**src/rtl/img_pkg.sv**
```systemverilog
// Shared types and default geometry for the frame flip/invert sequencer.
package img_pkg;

    localparam int          DEF_IMG_W    = 320;
    localparam int          DEF_IMG_H    = 240;
    localparam int          DEF_DATA_W   = 32;
    localparam int          DEF_ADDR_W   = 17;
    localparam int          DEF_RD_LAT   = 1;
    localparam logic [31:0] DEF_INV_MASK = 32'h00FF_FFFF;

    localparam int PAIRS_PER_ROW = (DEF_IMG_W + 1) / 2;

    typedef enum logic [1:0] {
        IDLE,
        RUN,
        DRAIN,
        DONE
    } flip_state_t;

    function automatic int pairs_per_row(input int w);
        return (w + 1) / 2;
    endfunction

endpackage

```
**src/rtl/img_flip_addr_gen.sv**
```systemverilog
// Walks the frame one left/right pixel pair per step; row base kept as a running sum.
module img_flip_addr_gen
    import img_pkg::*;
#(
    parameter int IMG_W  = DEF_IMG_W,
    parameter int IMG_H  = DEF_IMG_H,
    parameter int ADDR_W = DEF_ADDR_W
) (
    input  logic              clk,
    input  logic              reset,
    input  logic              step,
    output logic [ADDR_W-1:0] addr_l,
    output logic [ADDR_W-1:0] addr_r,
    output logic              middle,
    output logic              last
);

    localparam int PAIRS = pairs_per_row(IMG_W);
    localparam int XW    = (PAIRS > 1) ? $clog2(PAIRS) : 1;
    localparam int YW    = (IMG_H > 1) ? $clog2(IMG_H) : 1;

    localparam logic [XW-1:0]     X_LAST   = XW'(PAIRS - 1);
    localparam logic [XW-1:0]     X_MID    = XW'(IMG_W / 2);
    localparam logic [YW-1:0]     Y_LAST   = YW'(IMG_H - 1);
    localparam logic [ADDR_W-1:0] ROW_STEP = ADDR_W'(IMG_W);
    localparam logic [ADDR_W-1:0] ROW_END  = ADDR_W'(IMG_W - 1);
    localparam logic              ODD_W    = ((IMG_W % 2) == 1);

    logic [XW-1:0]     x;
    logic [YW-1:0]     y;
    logic [ADDR_W-1:0] row_base;
    logic              row_end;

    always_comb begin
        row_end = (x == X_LAST);
        last    = row_end && (y == Y_LAST);
        middle  = ODD_W && (x == X_MID);
        addr_l  = row_base + ADDR_W'(x);
        addr_r  = row_base + ROW_END - ADDR_W'(x);
    end

    always_ff @(posedge clk or posedge reset) begin
        if (reset) begin
            x        <= '0;
            y        <= '0;
            row_base <= '0;
        end else if (step) begin
            if (row_end) begin
                x <= '0;
                if (last) begin
                    y        <= '0;
                    row_base <= '0;
                end else begin
                    y        <= y + 1'b1;
                    row_base <= row_base + ROW_STEP;
                end
            end else begin
                x <= x + 1'b1;
            end
        end
    end

endmodule

```
**src/rtl/img_flip_invert_ctrl.sv**
```systemverilog
// Mirrors each row left-to-right and XOR-inverts every pixel in one pass over the 2R/2W memory.
module img_flip_invert_ctrl
    import img_pkg::*;
#(
    parameter int                IMG_W    = DEF_IMG_W,
    parameter int                IMG_H    = DEF_IMG_H,
    parameter int                DATA_W   = DEF_DATA_W,
    parameter int                ADDR_W   = DEF_ADDR_W,
    parameter int                RD_LAT   = DEF_RD_LAT,
    parameter logic [DATA_W-1:0] INV_MASK = DATA_W'(DEF_INV_MASK)
) (
    input  logic              clk,
    input  logic              reset,
    input  logic              start,
    output logic              busy,
    output logic              done,
    output logic              rd0_en,
    output logic [ADDR_W-1:0] rd0_addr,
    input  logic [DATA_W-1:0] rd0_data,
    output logic              rd1_en,
    output logic [ADDR_W-1:0] rd1_addr,
    input  logic [DATA_W-1:0] rd1_data,
    output logic              wr0_en,
    output logic [ADDR_W-1:0] wr0_addr,
    output logic [DATA_W-1:0] wr0_data,
    output logic              wr1_en,
    output logic [ADDR_W-1:0] wr1_addr,
    output logic [DATA_W-1:0] wr1_data
);

    localparam int SW = 2 * ADDR_W + 2;
    localparam int CW = (RD_LAT > 1) ? $clog2(RD_LAT) : 1;
    localparam logic [CW-1:0] DRAIN_LAST = CW'(RD_LAT - 1);

    flip_state_t        state;
    logic               issued_last;
    logic [CW-1:0]      drain_cnt;
    logic               step;
    logic [ADDR_W-1:0]  addr_l;
    logic [ADDR_W-1:0]  addr_r;
    logic               middle;
    logic               last;
    logic [SW-1:0]      cur;
    logic [RD_LAT*SW-1:0] dly_line;
    logic [SW-1:0]      tap;

    assign step = ((state == IDLE) && start) || ((state == RUN) && !issued_last);

    img_flip_addr_gen #(
        .IMG_W  (IMG_W),
        .IMG_H  (IMG_H),
        .ADDR_W (ADDR_W)
    ) u_addr_gen (
        .clk    (clk),
        .reset  (reset),
        .step   (step),
        .addr_l (addr_l),
        .addr_r (addr_r),
        .middle (middle),
        .last   (last)
    );

    always_ff @(posedge clk or posedge reset) begin
        if (reset) begin
            state       <= IDLE;
            busy        <= 1'b0;
            done        <= 1'b0;
            issued_last <= 1'b0;
            drain_cnt   <= '0;
            rd0_en      <= 1'b0;
            rd0_addr    <= '0;
            rd1_en      <= 1'b0;
            rd1_addr    <= '0;
        end else begin
            case (state)
                IDLE: begin
                    if (start) begin
                        state <= RUN;
                        busy  <= 1'b1;
                    end
                end
                RUN: begin
                    if (issued_last) begin
                        state       <= DRAIN;
                        rd0_en      <= 1'b0;
                        rd1_en      <= 1'b0;
                        issued_last <= 1'b0;
                        drain_cnt   <= '0;
                    end
                end
                DRAIN: begin
                    if (drain_cnt == DRAIN_LAST) begin
                        state <= DONE;
                        done  <= 1'b1;
                    end else begin
                        drain_cnt <= drain_cnt + 1'b1;
                    end
                end
                DONE: begin
                    state <= IDLE;
                    busy  <= 1'b0;
                    done  <= 1'b0;
                end
                default: state <= IDLE;
            endcase

            // The middle pixel of an odd row is read once on port 0 only.
            if (step) begin
                rd0_en      <= 1'b1;
                rd0_addr    <= addr_l;
                rd1_en      <= !middle;
                rd1_addr    <= addr_r;
                issued_last <= last;
            end
        end
    end

    assign cur = {rd0_en, rd1_en, rd0_addr, rd1_addr};

    generate
        if (RD_LAT == 1) begin : g_dly1
            always_ff @(posedge clk or posedge reset) begin
                if (reset) dly_line <= '0;
                else       dly_line <= cur;
            end
        end else begin : g_dlyn
            always_ff @(posedge clk or posedge reset) begin
                if (reset) dly_line <= '0;
                else       dly_line <= {dly_line[(RD_LAT-1)*SW-1:0], cur};
            end
        end
    endgenerate

    assign tap = dly_line[RD_LAT*SW-1 -: SW];

    // Left destination takes the right source, and vice versa; data gated so idle outputs stay 0.
    always_comb begin
        wr0_en   = tap[SW-1];
        wr1_en   = tap[SW-2];
        wr0_addr = tap[2*ADDR_W-1 -: ADDR_W];
        wr1_addr = tap[ADDR_W-1:0];
        wr0_data = '0;
        wr1_data = '0;
        if (wr0_en) wr0_data = (wr1_en ? rd1_data : rd0_data) ^ INV_MASK;
        if (wr1_en) wr1_data = rd0_data ^ INV_MASK;
    end

endmodule

```
**config.mk**
```make
export PLATFORM = ihp-sg13g2
export DESIGN_NAME = img_flip_invert_ctrl
export DESIGN_NICKNAME = d
export VERILOG_FILES = /design/src/rtl/img_pkg.sv /design/src/rtl/img_flip_addr_gen.sv /design/src/rtl/img_flip_invert_ctrl.sv
export SDC_FILE = /design/constraint.sdc
export NUM_CORES = 1
export LEC_CHECK = 0
export BUFFER_PORTS_ARGS = -buffer_cell sg13g2_buf_2
export CORE_ASPECT_RATIO = 1.75
export CORE_MARGIN = 30
export CORE_UTILIZATION = 51
export CTS_CLUSTER_SIZE = 5
export DETAILED_ROUTE_END_ITERATION = 8
export HOLD_SLACK_MARGIN = 0.08
export MAX_ROUTING_LAYER = Metal4
export PLACE_DENSITY_LB_ADDON = 0.2
export RECOVER_POWER = 100
export SYNTH_ARGS = -nofsm -noshare
export SYNTH_HDL_FRONTEND = slang
export SYNTH_HIERARCHICAL = 1
export SYNTH_SLANG_ARGS = --single-unit
```
**constraint.sdc**
```tcl
create_clock -name clk -period 2.85 [get_ports clk]
set_clock_uncertainty 0.1 [all_clocks]
set_input_delay 0.57 -clock clk [delete_from_list [all_inputs] [get_ports clk]]
set_output_delay 0.57 -clock clk [all_outputs]
set_load 0.005 [all_outputs]
```
==> flow_summary.yaml, run 1 <==
yosys:
  ys_seq_elements: 104
  synthesis.area_mm2: 0.00919
  synth_largest_area_cell: "dfrbpq_1"
  synth_nets: 520
  yosys_most_used_dff: "dfrbpq_1"
  synth.lib_cells_used.distinct: 34
  yosys_warnings: 4
  post_synthesis_cell_count: 453
  syn_area_per_cell_um2: 20.3
  post-synth-top-area-fraction: 0.554
  top_cells_by_area_synth: "dfrbpq_1 55%, mux2_1 12%, nor2b_1 5.0%"
  seq_area_frac_synth: 0.554
global_route:
  grt_pass1_vias: 4012
  global_route_wire_length_before_repair_um: 30800
  track_usage: 0.102
  grt-ovfl-total: 0
  antenna_found_initial: 0
  grt_max_degree: 17
finish:
  area_growth_pct: 24.4
  mostFrequentLayoutCells: "183 x buf_1, 104 x dfrbpq_1, 64 x buf_2"
  antenna-diode-count: 0
  layout.cells.most_common: "buf_1"
  drive_above_1_share: 0.130
  design.final.nets: 754
clock_tree:
  cts_setup_buffers: 0
  clkSinkCount: 104
  numCtsBuffers: 17
  clk_path_buf_depth: 2
  clkSlewWorstSetupHoldPaths_ns: 0.03
  hold_buffers: 0
  ctsResizeCount: 0
  clock_tree_from_tritoncts: "built"
  htreeDepth: 4
  worstSkewPairLatency_ns: 0.30
  cts_root_buffer: "buf_8"
place:
  gp_congestion: 0.848
  place_worst_setup_slack_ns: 0.594
  place.detailed.hpwl_um: 18300
  port-buffer-count: 204
timing:
  clock.fmax_mhz: 465
  layout_worst_path_cycle_share: 0.755
  slew_headroom: 0.872
  fin_worst_hold_slack_ns: 0.112
  crit_path_time_final_ns: 2.15
  drv_fanout: 1
  timing_hold_violations_final: 0
  grt_setup_unrepaired: "no"
  final_count_of_negative_setup_slack_endpoints: 0
  final.setup.tns_ns: 0
  maxSlewViolCount: 0
  timing_worst_slew_pin_value_ns: 0.321
  final.setup.worst_slack_ns: 0.699
die:
  core_mm2: 0.0175
  dieWidth_um: 161
  tapCellCount: 0
  die_height_um: 238
  placement_rows: 46
  dieArea_mm2: 0.0384
  initial_core_util: 0.525
  ios: 205
worst_setup_path:
  worstSetupEndpointType: "flip-flop"
  worstPathArrival_ns: 2.22
  timing.critical_path.from_type: "input port"
  worst_r2r_endpoint: "u_addr_gen/row_base[14]$_DFFE_PP0P_"
  r2r_cells: 9
  critical_path_required_ns: 2.92
  critPathLaunch: "start"
  worst_r2r_startpoint: "state[1]$_DFFE_PP0P_"
  r2r_slack_ns: 0.79
  timing.critical_path.fanout_max: 8
  timing_worst_setup_path_type: "in -> reg"
worst_hold_path:
  hold_depth: 0
  hold_path_class: "reg -> reg"
  hold_path.startpoint: "rd1_addr[8]$_DFFE_PP0P_"
  hold-path-endpoint: "dly_line[8]$_DFF_PP0_"
outcome:
  outcome: "finished, violations left"
  violations: "max-fanout violations"
power_and_ir_drop:
  power_mw: 4.67
  static-leakage-power_nw: 452
  vdd_ir_drop_max_mv: 2.71
  power_density_mw_per_mm2: 408
routing:
  dr.pass1.iters: 4
  antenna_left: 0
  postRouteWirelength_um: 21200
  wl_metal3_um: 11300
  drcViolationCount: 0
  wirelength_metal2_um: 9730
  vias_per_cell: 5.54
  metal4_wirelength_um: 175
  vias: 3840
  drt-initial-drc-count: 186
  wire_per_inst_um: 30.6
run:
  maxCapViolations: 0
==> routing by layer <==
metal / global-route usage / vias to the layer above / share of wire
Metal2: 0.159 / 1755 / 0.46
Metal5: - / - / 0
Metal1: - / 2050 / -
Metal4: 0 / 0 / 0.0083
Metal3: 0.136 / 35 / 0.53
==> critical path: stages <==
cell	delay, ns
buf_1	0.09
o21ai_1	0.09
nor2b_1	0.28
nand3_1	0.36
nor4_1	0.27
inv_1	0.09
nor3_1	0.19
buf_1	0.20
nor2_1	0.07
==> metrics by stage <==
stage,instance area [um^2],cells,utilization
finish,11400,693,0.652
global route,11400,693,0.652
CTS,11700,693,0.668
detailed placement,10900,668,0.623
global placement,10900,668,0.623
floorplan,9190,453,-
==> synthesized netlist by cell type (4+ instances only) <==
master,instances
nor3_1,8
buf_1,16
nand4_1,5
o21ai_1,17
nand2b_1,7
a22oi_1,5
inv_1,20
mux2_1,61
nor2_1,24
buf_2,6
nand3_1,9
xor2_1,18
xnor2_1,23
a21oi_1,5
and2_1,18
nand2_1,21
buf_4,4
nor2b_1,51
dfrbpq_1,104
and3_1,4
mux2_2,5
==> worst max-delay path by stage <==
stage | end | cells past startpoint
5_1_grt | u_addr_gen/y[3]$_DFFE_PP0P_ | 8
3_5_place_dp | u_addr_gen/y[5]$_DFFE_PP0P_ | 9
6_report | u_addr_gen/row_base[14]$_DFFE_PP0P_ | 9
3_3_place_gp | u_addr_gen/y[5]$_DFFE_PP0P_ | 9
2_1_floorplan | busy$_DFFE_PP0P_ | 1
4_1_cts | wr0_data[3] | 6
==> final cells by class <==
type,count,area [um^2]
Clock buffer,17,749
Multi-Input combinational cell,296,3520
Inverter,20,109
Sequential cell,104,5090
Clock inverter,8,43.5
Tie cell,1,7.26
Fill cell,897,6090
Timing Repair Buffer,247,1910
==> power by group <==
part,internal [mW],switching (mW),total [mW]
Clock,0.848,0.401,1.25
Combinational,0.464,0.420,0.884
Sequential,2.40,0.139,2.54
==> sequential cells by signal, indices dropped and copies added (netlist names), 2 cells and up <==
signal and flops:
u_addr_gen/row_base 11, rd1_addr 17, state 2, u_addr_gen/x 8, u_addr_gen/y 8, dly_line 36
rd0_addr 17
==> cell families after synthesis <==
kind of cell    count (synthesis)  share of synthesized area
simple gates                  160                      0.159
xor+xnor                       41                     0.0647
compound gates                 29                     0.0304
other cells                     1                   0.000789
mux                            66                      0.131
flops                         104                      0.554
buf+inv                        52                     0.0592
Power figures use the tool's default switching activity.
==> run 2: changes to the inputs <==
--- a/config.mk
+++ b/config.mk
@@ -8,7 +8,7 @@
 export BUFFER_PORTS_ARGS = -buffer_cell sg13g2_buf_2
 export CORE_ASPECT_RATIO = 1.75
 export CORE_MARGIN = 30
-export CORE_UTILIZATION = 51
+export CORE_UTILIZATION = 46
 export CTS_CLUSTER_SIZE = 5
 export DETAILED_ROUTE_END_ITERATION = 8
 export HOLD_SLACK_MARGIN = 0.08
==> constraint.sdc (replaced) <==
create_clock -name clk -period 1.95 [get_ports clk]
set_clock_uncertainty 0.1 [all_clocks]
set_input_delay 0.39 -clock clk [delete_from_list [all_inputs] [get_ports clk]]
set_output_delay 0.39 -clock clk [all_outputs]
set_load 0.005 [all_outputs]
==> run 2 against run 1 <==
  * The run still ends with max-fanout violations unresolved
  * Non-clock buffer count is 5 higher
  * Flip-flop and latch count stayed put
  * Global-route usage is 0.37 points lower
  * Die area is 7.4% higher
  * Wire length is 1.7% higher
  * Critical path depth is 4 lower
  * Core utilization is 7.0 points lower
  * Total power is 46% higher
  * Cell count is 0.72% higher
==> flow_summary.yaml, run 2 (synthesis results as in run 1) <==
outcome:
  outcome: "finished, violations left"
  violations: "max-fanout violations"
place:
  place_worst_setup_slack_ns: 0.0728
  place.detailed.hpwl_um: 18600
  port-buffer-count: 204
  gp_congestion: 0.842
  placement.cell_area_mm2: 0.0110
clock_tree:
  cts_setup_buffers: 0
  htreeDepth: 4
  clock_tree_from_tritoncts: "built"
  clk_path_buf_depth: 2
  cts_root_buffer: "buf_8"
  ctsResizeCount: 0
  worstSkewPairLatency_ns: 0.29
  clkSlewWorstSetupHoldPaths_ns: 0.03
  clkSinkCount: 104
  hold_buffers: 0
  numCtsBuffers: 17
routing:
  antenna_left: 0
  drt-initial-drc-count: 227
  vias_per_cell: 5.53
  vias: 3859
  dr.pass1.iters: 4
  drcViolationCount: 0
  wire_per_inst_um: 30.9
  postRouteWirelength_um: 21600
worst_setup_path:
  worst_path_max_stage_delay_ns: 0.27
  worstSetupEndpointType: "output pin"
  worst_path_most_repeated_cell: "buf_1"
  timing.critical_path.from_type: "flip-flop"
  critical_path_required_ns: 1.46
  timing_worst_setup_path_type: "reg -> out"
  worstPathArrival_ns: 1.28
  timing.critical_path.fanout_max: 8
  slowest_stage: "dfrbpq_1"
  crit_chain: "buf_1 -> buf_8 -> mux2_1 -> nor2b_1 -> buf_1"
die:
  placement_rows: 49
  initial_core_util: 0.466
  dieArea_mm2: 0.0412
  core_mm2: 0.0197
  tapCellCount: 0
  dieWidth_um: 167
  ios: 205
  die_height_um: 247
finish:
  n_fill_cell: 1105
  antenna-diode-count: 0
  design.final.nets: 759
  largest-register: "dly_line"
  drive_above_1_share: 0.138
  final_design_area_excluding_fillers_mm2: 0.0115
  largest_register_ffs: 36
  largestRegisters: "dly_line x36, rd0_addr x17, rd1_addr x17"
  layout.cells.most_common: "buf_1"
  mostFrequentLayoutCells: "182 x buf_1, 104 x dfrbpq_1, 69 x buf_2"
  area_growth_pct: 25.1
  fin_util: 0.583
power_and_ir_drop:
  power_density_mw_per_mm2: 594
  vdd_ir_drop_max_mv: 9.81
  static-leakage-power_nw: 580
  power_mw: 6.83
timing:
  slew_headroom: 0.870
  final.setup.tns_ns: 0
  drv_fanout: 1
  timing_worst_slew_pin_value_ns: 0.326
  grt_setup_unrepaired: "no"
  final.setup.worst_slack_ns: 0.177
  maxSlewViolCount: 0
  final_count_of_negative_setup_slack_endpoints: 0
  layout_worst_path_cycle_share: 0.909
  clock.fmax_mhz: 564
  crit_path_time_final_ns: 1.77
  timing_hold_violations_final: 0
worst_hold_path:
  hold_path_class: "reg -> reg"
global_route:
  grt-ovfl-total: 0
  grt_max_degree: 17
  antenna_found_initial: 0
  global_route_wire_length_before_repair_um: 31800
  grt_pass1_vias: 4054
  track_usage: 0.0979
run:
  maxCapViolations: 0
## run 2: cell count changes in the layout (fill, tap and decap cells not counted), sizes merged
cell / previous run / this run
buf: 264 / 269
## run 2: cell type report
class	instances	area (um^2)	share of cell area
Multi-Input combinational cell	296	3530	0.307
Tie cell	1	7.26	0.000631
Sequential cell	104	5090	0.443
Clock buffer	17	749	0.0652
Timing Repair Buffer	252	1970	0.171
Clock inverter	8	43.5	0.00379
Inverter	20	109	0.00947
## run 2: critical path, delay by kind of cell (launching register included)
kind,cells,cell delay (ns)
DFF,1,0.27
and+or+nand+nor,1,0.06
buffers and inverters,3,0.49
muxes,1,0.16
## run 2: path summary, 6_finish.rpt
kind                                              start                             endpoint  slack, ns  cells after the start
worst max-delay path             dly_line[34]$_DFF_PP0_                          wr0_data[9]       0.18                      5
worst min-delay path            rd0_addr[8]$_DFFE_PP0P_               dly_line[25]$_DFF_PP0_       0.11                      0
worst max register to register     state[1]$_DFFE_PP0P_  u_addr_gen/row_base[15]$_DFFE_PP0P_       0.22                      9
worst min register to register  rd0_addr[8]$_DFFE_PP0P_               dly_line[25]$_DFF_PP0_       0.11                      0
max in group asynchronous                         reset              rd1_addr[2]$_DFFE_PP0P_       0.82                      4
min in group asynchronous                         reset             rd0_addr[14]$_DFFE_PP0P_       0.38                      2
## run 2: routing by layer
layer,vias up,routed length [um],GRT usage
Metal1,2063,-,-
Metal2,1756,9860,0.154
Metal3,40,11500,0.130
Metal4,0,208,0
Metal5,-,0,-
## run 2: through the flow
step / hold slack (ns) / instances
2_1_floorplan: 0.110 / 453
3_3_place_gp: 0.111 / 673
3_5_place_dp: 0.112 / 673
4_1_cts: 0.110 / 698
5_1_grt: 0.113 / 698
6_report: 0.114 / 698
## run 2: where the power goes
| group | switching [mW] | internal (mW) |
|---|---|---|
| clock | 0.595 | 1.24 |
| combinational | 0.612 | 0.693 |
| sequential | 0.186 | 3.50 |
==> run 3: changes to the inputs <==
--- a/config.mk
+++ b/config.mk
@@ -5,16 +5,17 @@
 export SDC_FILE = /design/constraint.sdc
 export NUM_CORES = 1
 export LEC_CHECK = 0
-export BUFFER_PORTS_ARGS = -buffer_cell sg13g2_buf_2
 export CORE_ASPECT_RATIO = 1.75
 export CORE_MARGIN = 30
-export CORE_UTILIZATION = 46
+export CORE_UTILIZATION = 56
 export CTS_CLUSTER_SIZE = 5
 export DETAILED_ROUTE_END_ITERATION = 8
+export DONT_BUFFER_PORTS = 1
 export HOLD_SLACK_MARGIN = 0.08
 export MAX_ROUTING_LAYER = Metal4
 export PLACE_DENSITY_LB_ADDON = 0.2
 export RECOVER_POWER = 100
+export SLEW_MARGIN = 15
 export SYNTH_ARGS = -nofsm -noshare
 export SYNTH_HDL_FRONTEND = slang
 export SYNTH_HIERARCHICAL = 1
==> constraint.sdc (replaced) <==
create_clock -name clk -period 1.5 [get_ports clk]
set_clock_uncertainty 0.1 [all_clocks]
set_input_delay 0.3 -clock clk [delete_from_list [all_inputs] [get_ports clk]]
set_output_delay 0.3 -clock clk [all_outputs]
set_load 0.005 [all_outputs]
==> run 3 against run 2 <==
  * Global-route usage hardly changed
  * Die area decreased by 13%
  * Largest power group unchanged
  * Critical endpoint is now wr0_data[6]
  * Via count is 16% lower
  * Clock-buffer cell count did not move
  * The flow still finishes with violations (max-fanout violations)
  * Total power grew 26%
  * Wire length fell by 9.3%
  * Core utilization increased by 5.8 points
  * Critical path depth fell by 1
  * Critical path type unchanged
  * First-iteration DRC count down 44%
  * Combinational power about the same
  * Highest routed layer unchanged
  * Cell count is 25% lower
  * Sequential share of layout area grew 5.2 points
==> flow_summary.yaml, run 3 (synthesis results as in run 1) <==
outcome:
  outcome: "finished, violations left"
  violations: "max-fanout violations"
worst_setup_path:
  slowest_stage: "dfrbpq_2"
  worst_path_max_stage_delay_ns: 0.25
  worstPathArrival_ns: 1.03
  timing_worst_setup_path_type: "reg -> out"
  worstSetupEndpointType: "output pin"
  timing.critical_path.fanout_max: 8
  crit_chain: "buf_8 -> buf_8 -> mux2_1 -> nor2b_1"
  r2r_cells: 9
  critPathLaunch: "dly_line[34]$_DFF_PP0_"
  timing.critical_path.from_type: "flip-flop"
  critical_path_required_ns: 1.10
  worst_path_most_repeated_cell: "buf_8"
  worst_r2r_startpoint: "state[0]$_DFFE_PP0P_"
routing:
  wire_per_inst_um: 37.5
  vias_per_cell: 6.25
  drcViolationCount: 0
  metal4_wirelength_um: 124
  dr.pass1.iters: 4
  postRouteWirelength_um: 19600
  antenna_left: 0
  wl_metal3_um: 10300
  drt-initial-drc-count: 127
  wirelength_metal2_um: 9140
  highest-signal-layer: "Metal4"
  vias: 3255
timing:
  clock.fmax_mhz: 698
  slew_headroom: 0.899
  timing_hold_violations_final: 0
  timing_worst_slew_pin_value_ns: 0.253
  grt_setup_unrepaired: "no"
  drv_fanout: 1
  crit_path_time_final_ns: 1.43
  maxSlewViolCount: 0
  layout_worst_path_cycle_share: 0.955
  final_count_of_negative_setup_slack_endpoints: 0
  final.setup.worst_slack_ns: 0.0682
die:
  initial_core_util: 0.573
  ios: 205
  core_mm2: 0.0160
  tapCellCount: 0
  dieArea_mm2: 0.0360
  placement_rows: 44
  dieWidth_um: 157
  die_height_um: 230
place:
  placement.cell_area_mm2: 0.00940
  place.detailed.hpwl_um: 16600
  gp_congestion: 0.894
  port-buffer-count: 0
  place_worst_setup_slack_ns: -0.0810
finish:
  fin_util: 0.641
  largest-register: "dly_line"
  final_design_area_excluding_fillers_mm2: 0.0103
  layout.cells.most_common: "dfrbpq_1"
  antenna-diode-count: 0
  largestRegisters: "dly_line x36, rd0_addr x17, rd1_addr x17"
  design.final.nets: 582
  drive_above_1_share: 0.111
  n_fill_cell: 735
  area_growth_pct: 11.9
  largest_register_ffs: 36
  mostFrequentLayoutCells: "103 x dfrbpq_1, 61 x mux2_1, 58 x buf_1"
worst_hold_path:
  hold_depth: 3
  hold_path.startpoint: "start"
  hold_path_class: "in -> reg"
clock_tree:
  htreeDepth: 4
  worstSkewPairLatency_ns: 0.29
  clkSlewWorstSetupHoldPaths_ns: 0.03
  numCtsBuffers: 17
  clk_path_buf_depth: 2
  clkSinkCount: 104
  clock_tree_from_tritoncts: "built"
  cts_root_buffer: "buf_8"
power_and_ir_drop:
  vdd_ir_drop_max_mv: 4.69
  power_density_mw_per_mm2: 839
  static-leakage-power_nw: 439
global_route:
  track_usage: 0.0975
  antenna_found_initial: 0
  grt_pass1_vias: 3205
  global_route_wire_length_before_repair_um: 26800
  grt-ovfl-total: 0
  grt_max_degree: 17
run:
  maxCapViolations: 0
==> run 3: cell count changes in the layout (fill, tap and decap cells not counted), sizes merged <==
cell,delta
buf,-178
dlygate4sd3,+1
==> run 3: routing by layer <==
layer | vias to the layer above | GRT usage
Metal1 | 1713 | -
Metal2 | 1514 | 0.162
Metal3 | 28 | 0.123
Metal4 | 0 | 0
Metal5 | - | -
==> run 3: worst paths after layout <==
check                      slack [ns]                                   to
setup / recovery                 0.07                          wr0_data[6]
min in group asynchronous        0.20             rd0_addr[11]$_DFFE_PP0P_
hold / removal                   0.13                   rd1_en$_DFFE_PP0P_
max in group asynchronous        0.59                dly_line[5]$_DFF_PP0_
setup reg to reg                 0.10  u_addr_gen/row_base[16]$_DFFE_PP0P_
hold reg to reg                  0.14               dly_line[24]$_DFF_PP0_
==> run 3: layout make-up <==
type	instances	area (um^2)	share of cell area
Sequential cell	104	5100	0.495
Clock buffer	17	749	0.0728
Inverter	20	109	0.0106
Timing Repair Buffer	75	677	0.0658
Tie cell	1	7.26	0.000705
Multi-Input combinational cell	296	3610	0.350
Clock inverter	8	43.5	0.00423
==> run 3: timing repair <==
action | CTS | global route
setup buffers | 0 | 5
hold endpoints to repair | 1 | 0
setup endpoints to repair | 39 | 48
hold buffers | 1 | 0
pin swaps | 0 | 2
resized for setup | 2 | 12
==> run 3: report_power, final <==
part | internal [mW] | switching (mW) | total [mW]
sequential | 4.56 | 0.363 | 4.92
combinational | 0.727 | 0.602 | 1.33
clock | 1.61 | 0.768 | 2.38
total | 6.89 | 1.73 | 8.63
==> run 3: critical path, delay by kind of cell (launching register included) <==
kind / cells / cell delay (ns)
buffers and inverters: 2 / 0.19
DFF: 1 / 0.25
muxes: 1 / 0.16
and+or+nand+nor: 1 / 0.14
==> run 3: through the flow <==
| step | setup TNS [ns] | total power [mW] | cells | hold WS [ns] |
|---|---|---|---|---|
| after floorplan | -1.19 | 5.87 | 453 | 0.110 |
| after global placement | -0.201 | 6.24 | 490 | 0.142 |
| after detailed placement | -0.660 | 6.29 | 490 | 0.145 |
| after CTS | 0 | 8.70 | 516 | 0.101 |
| after global routing | 0 | 8.96 | 521 | 0.110 |
| final | 0 | 8.63 | 521 | 0.127 |
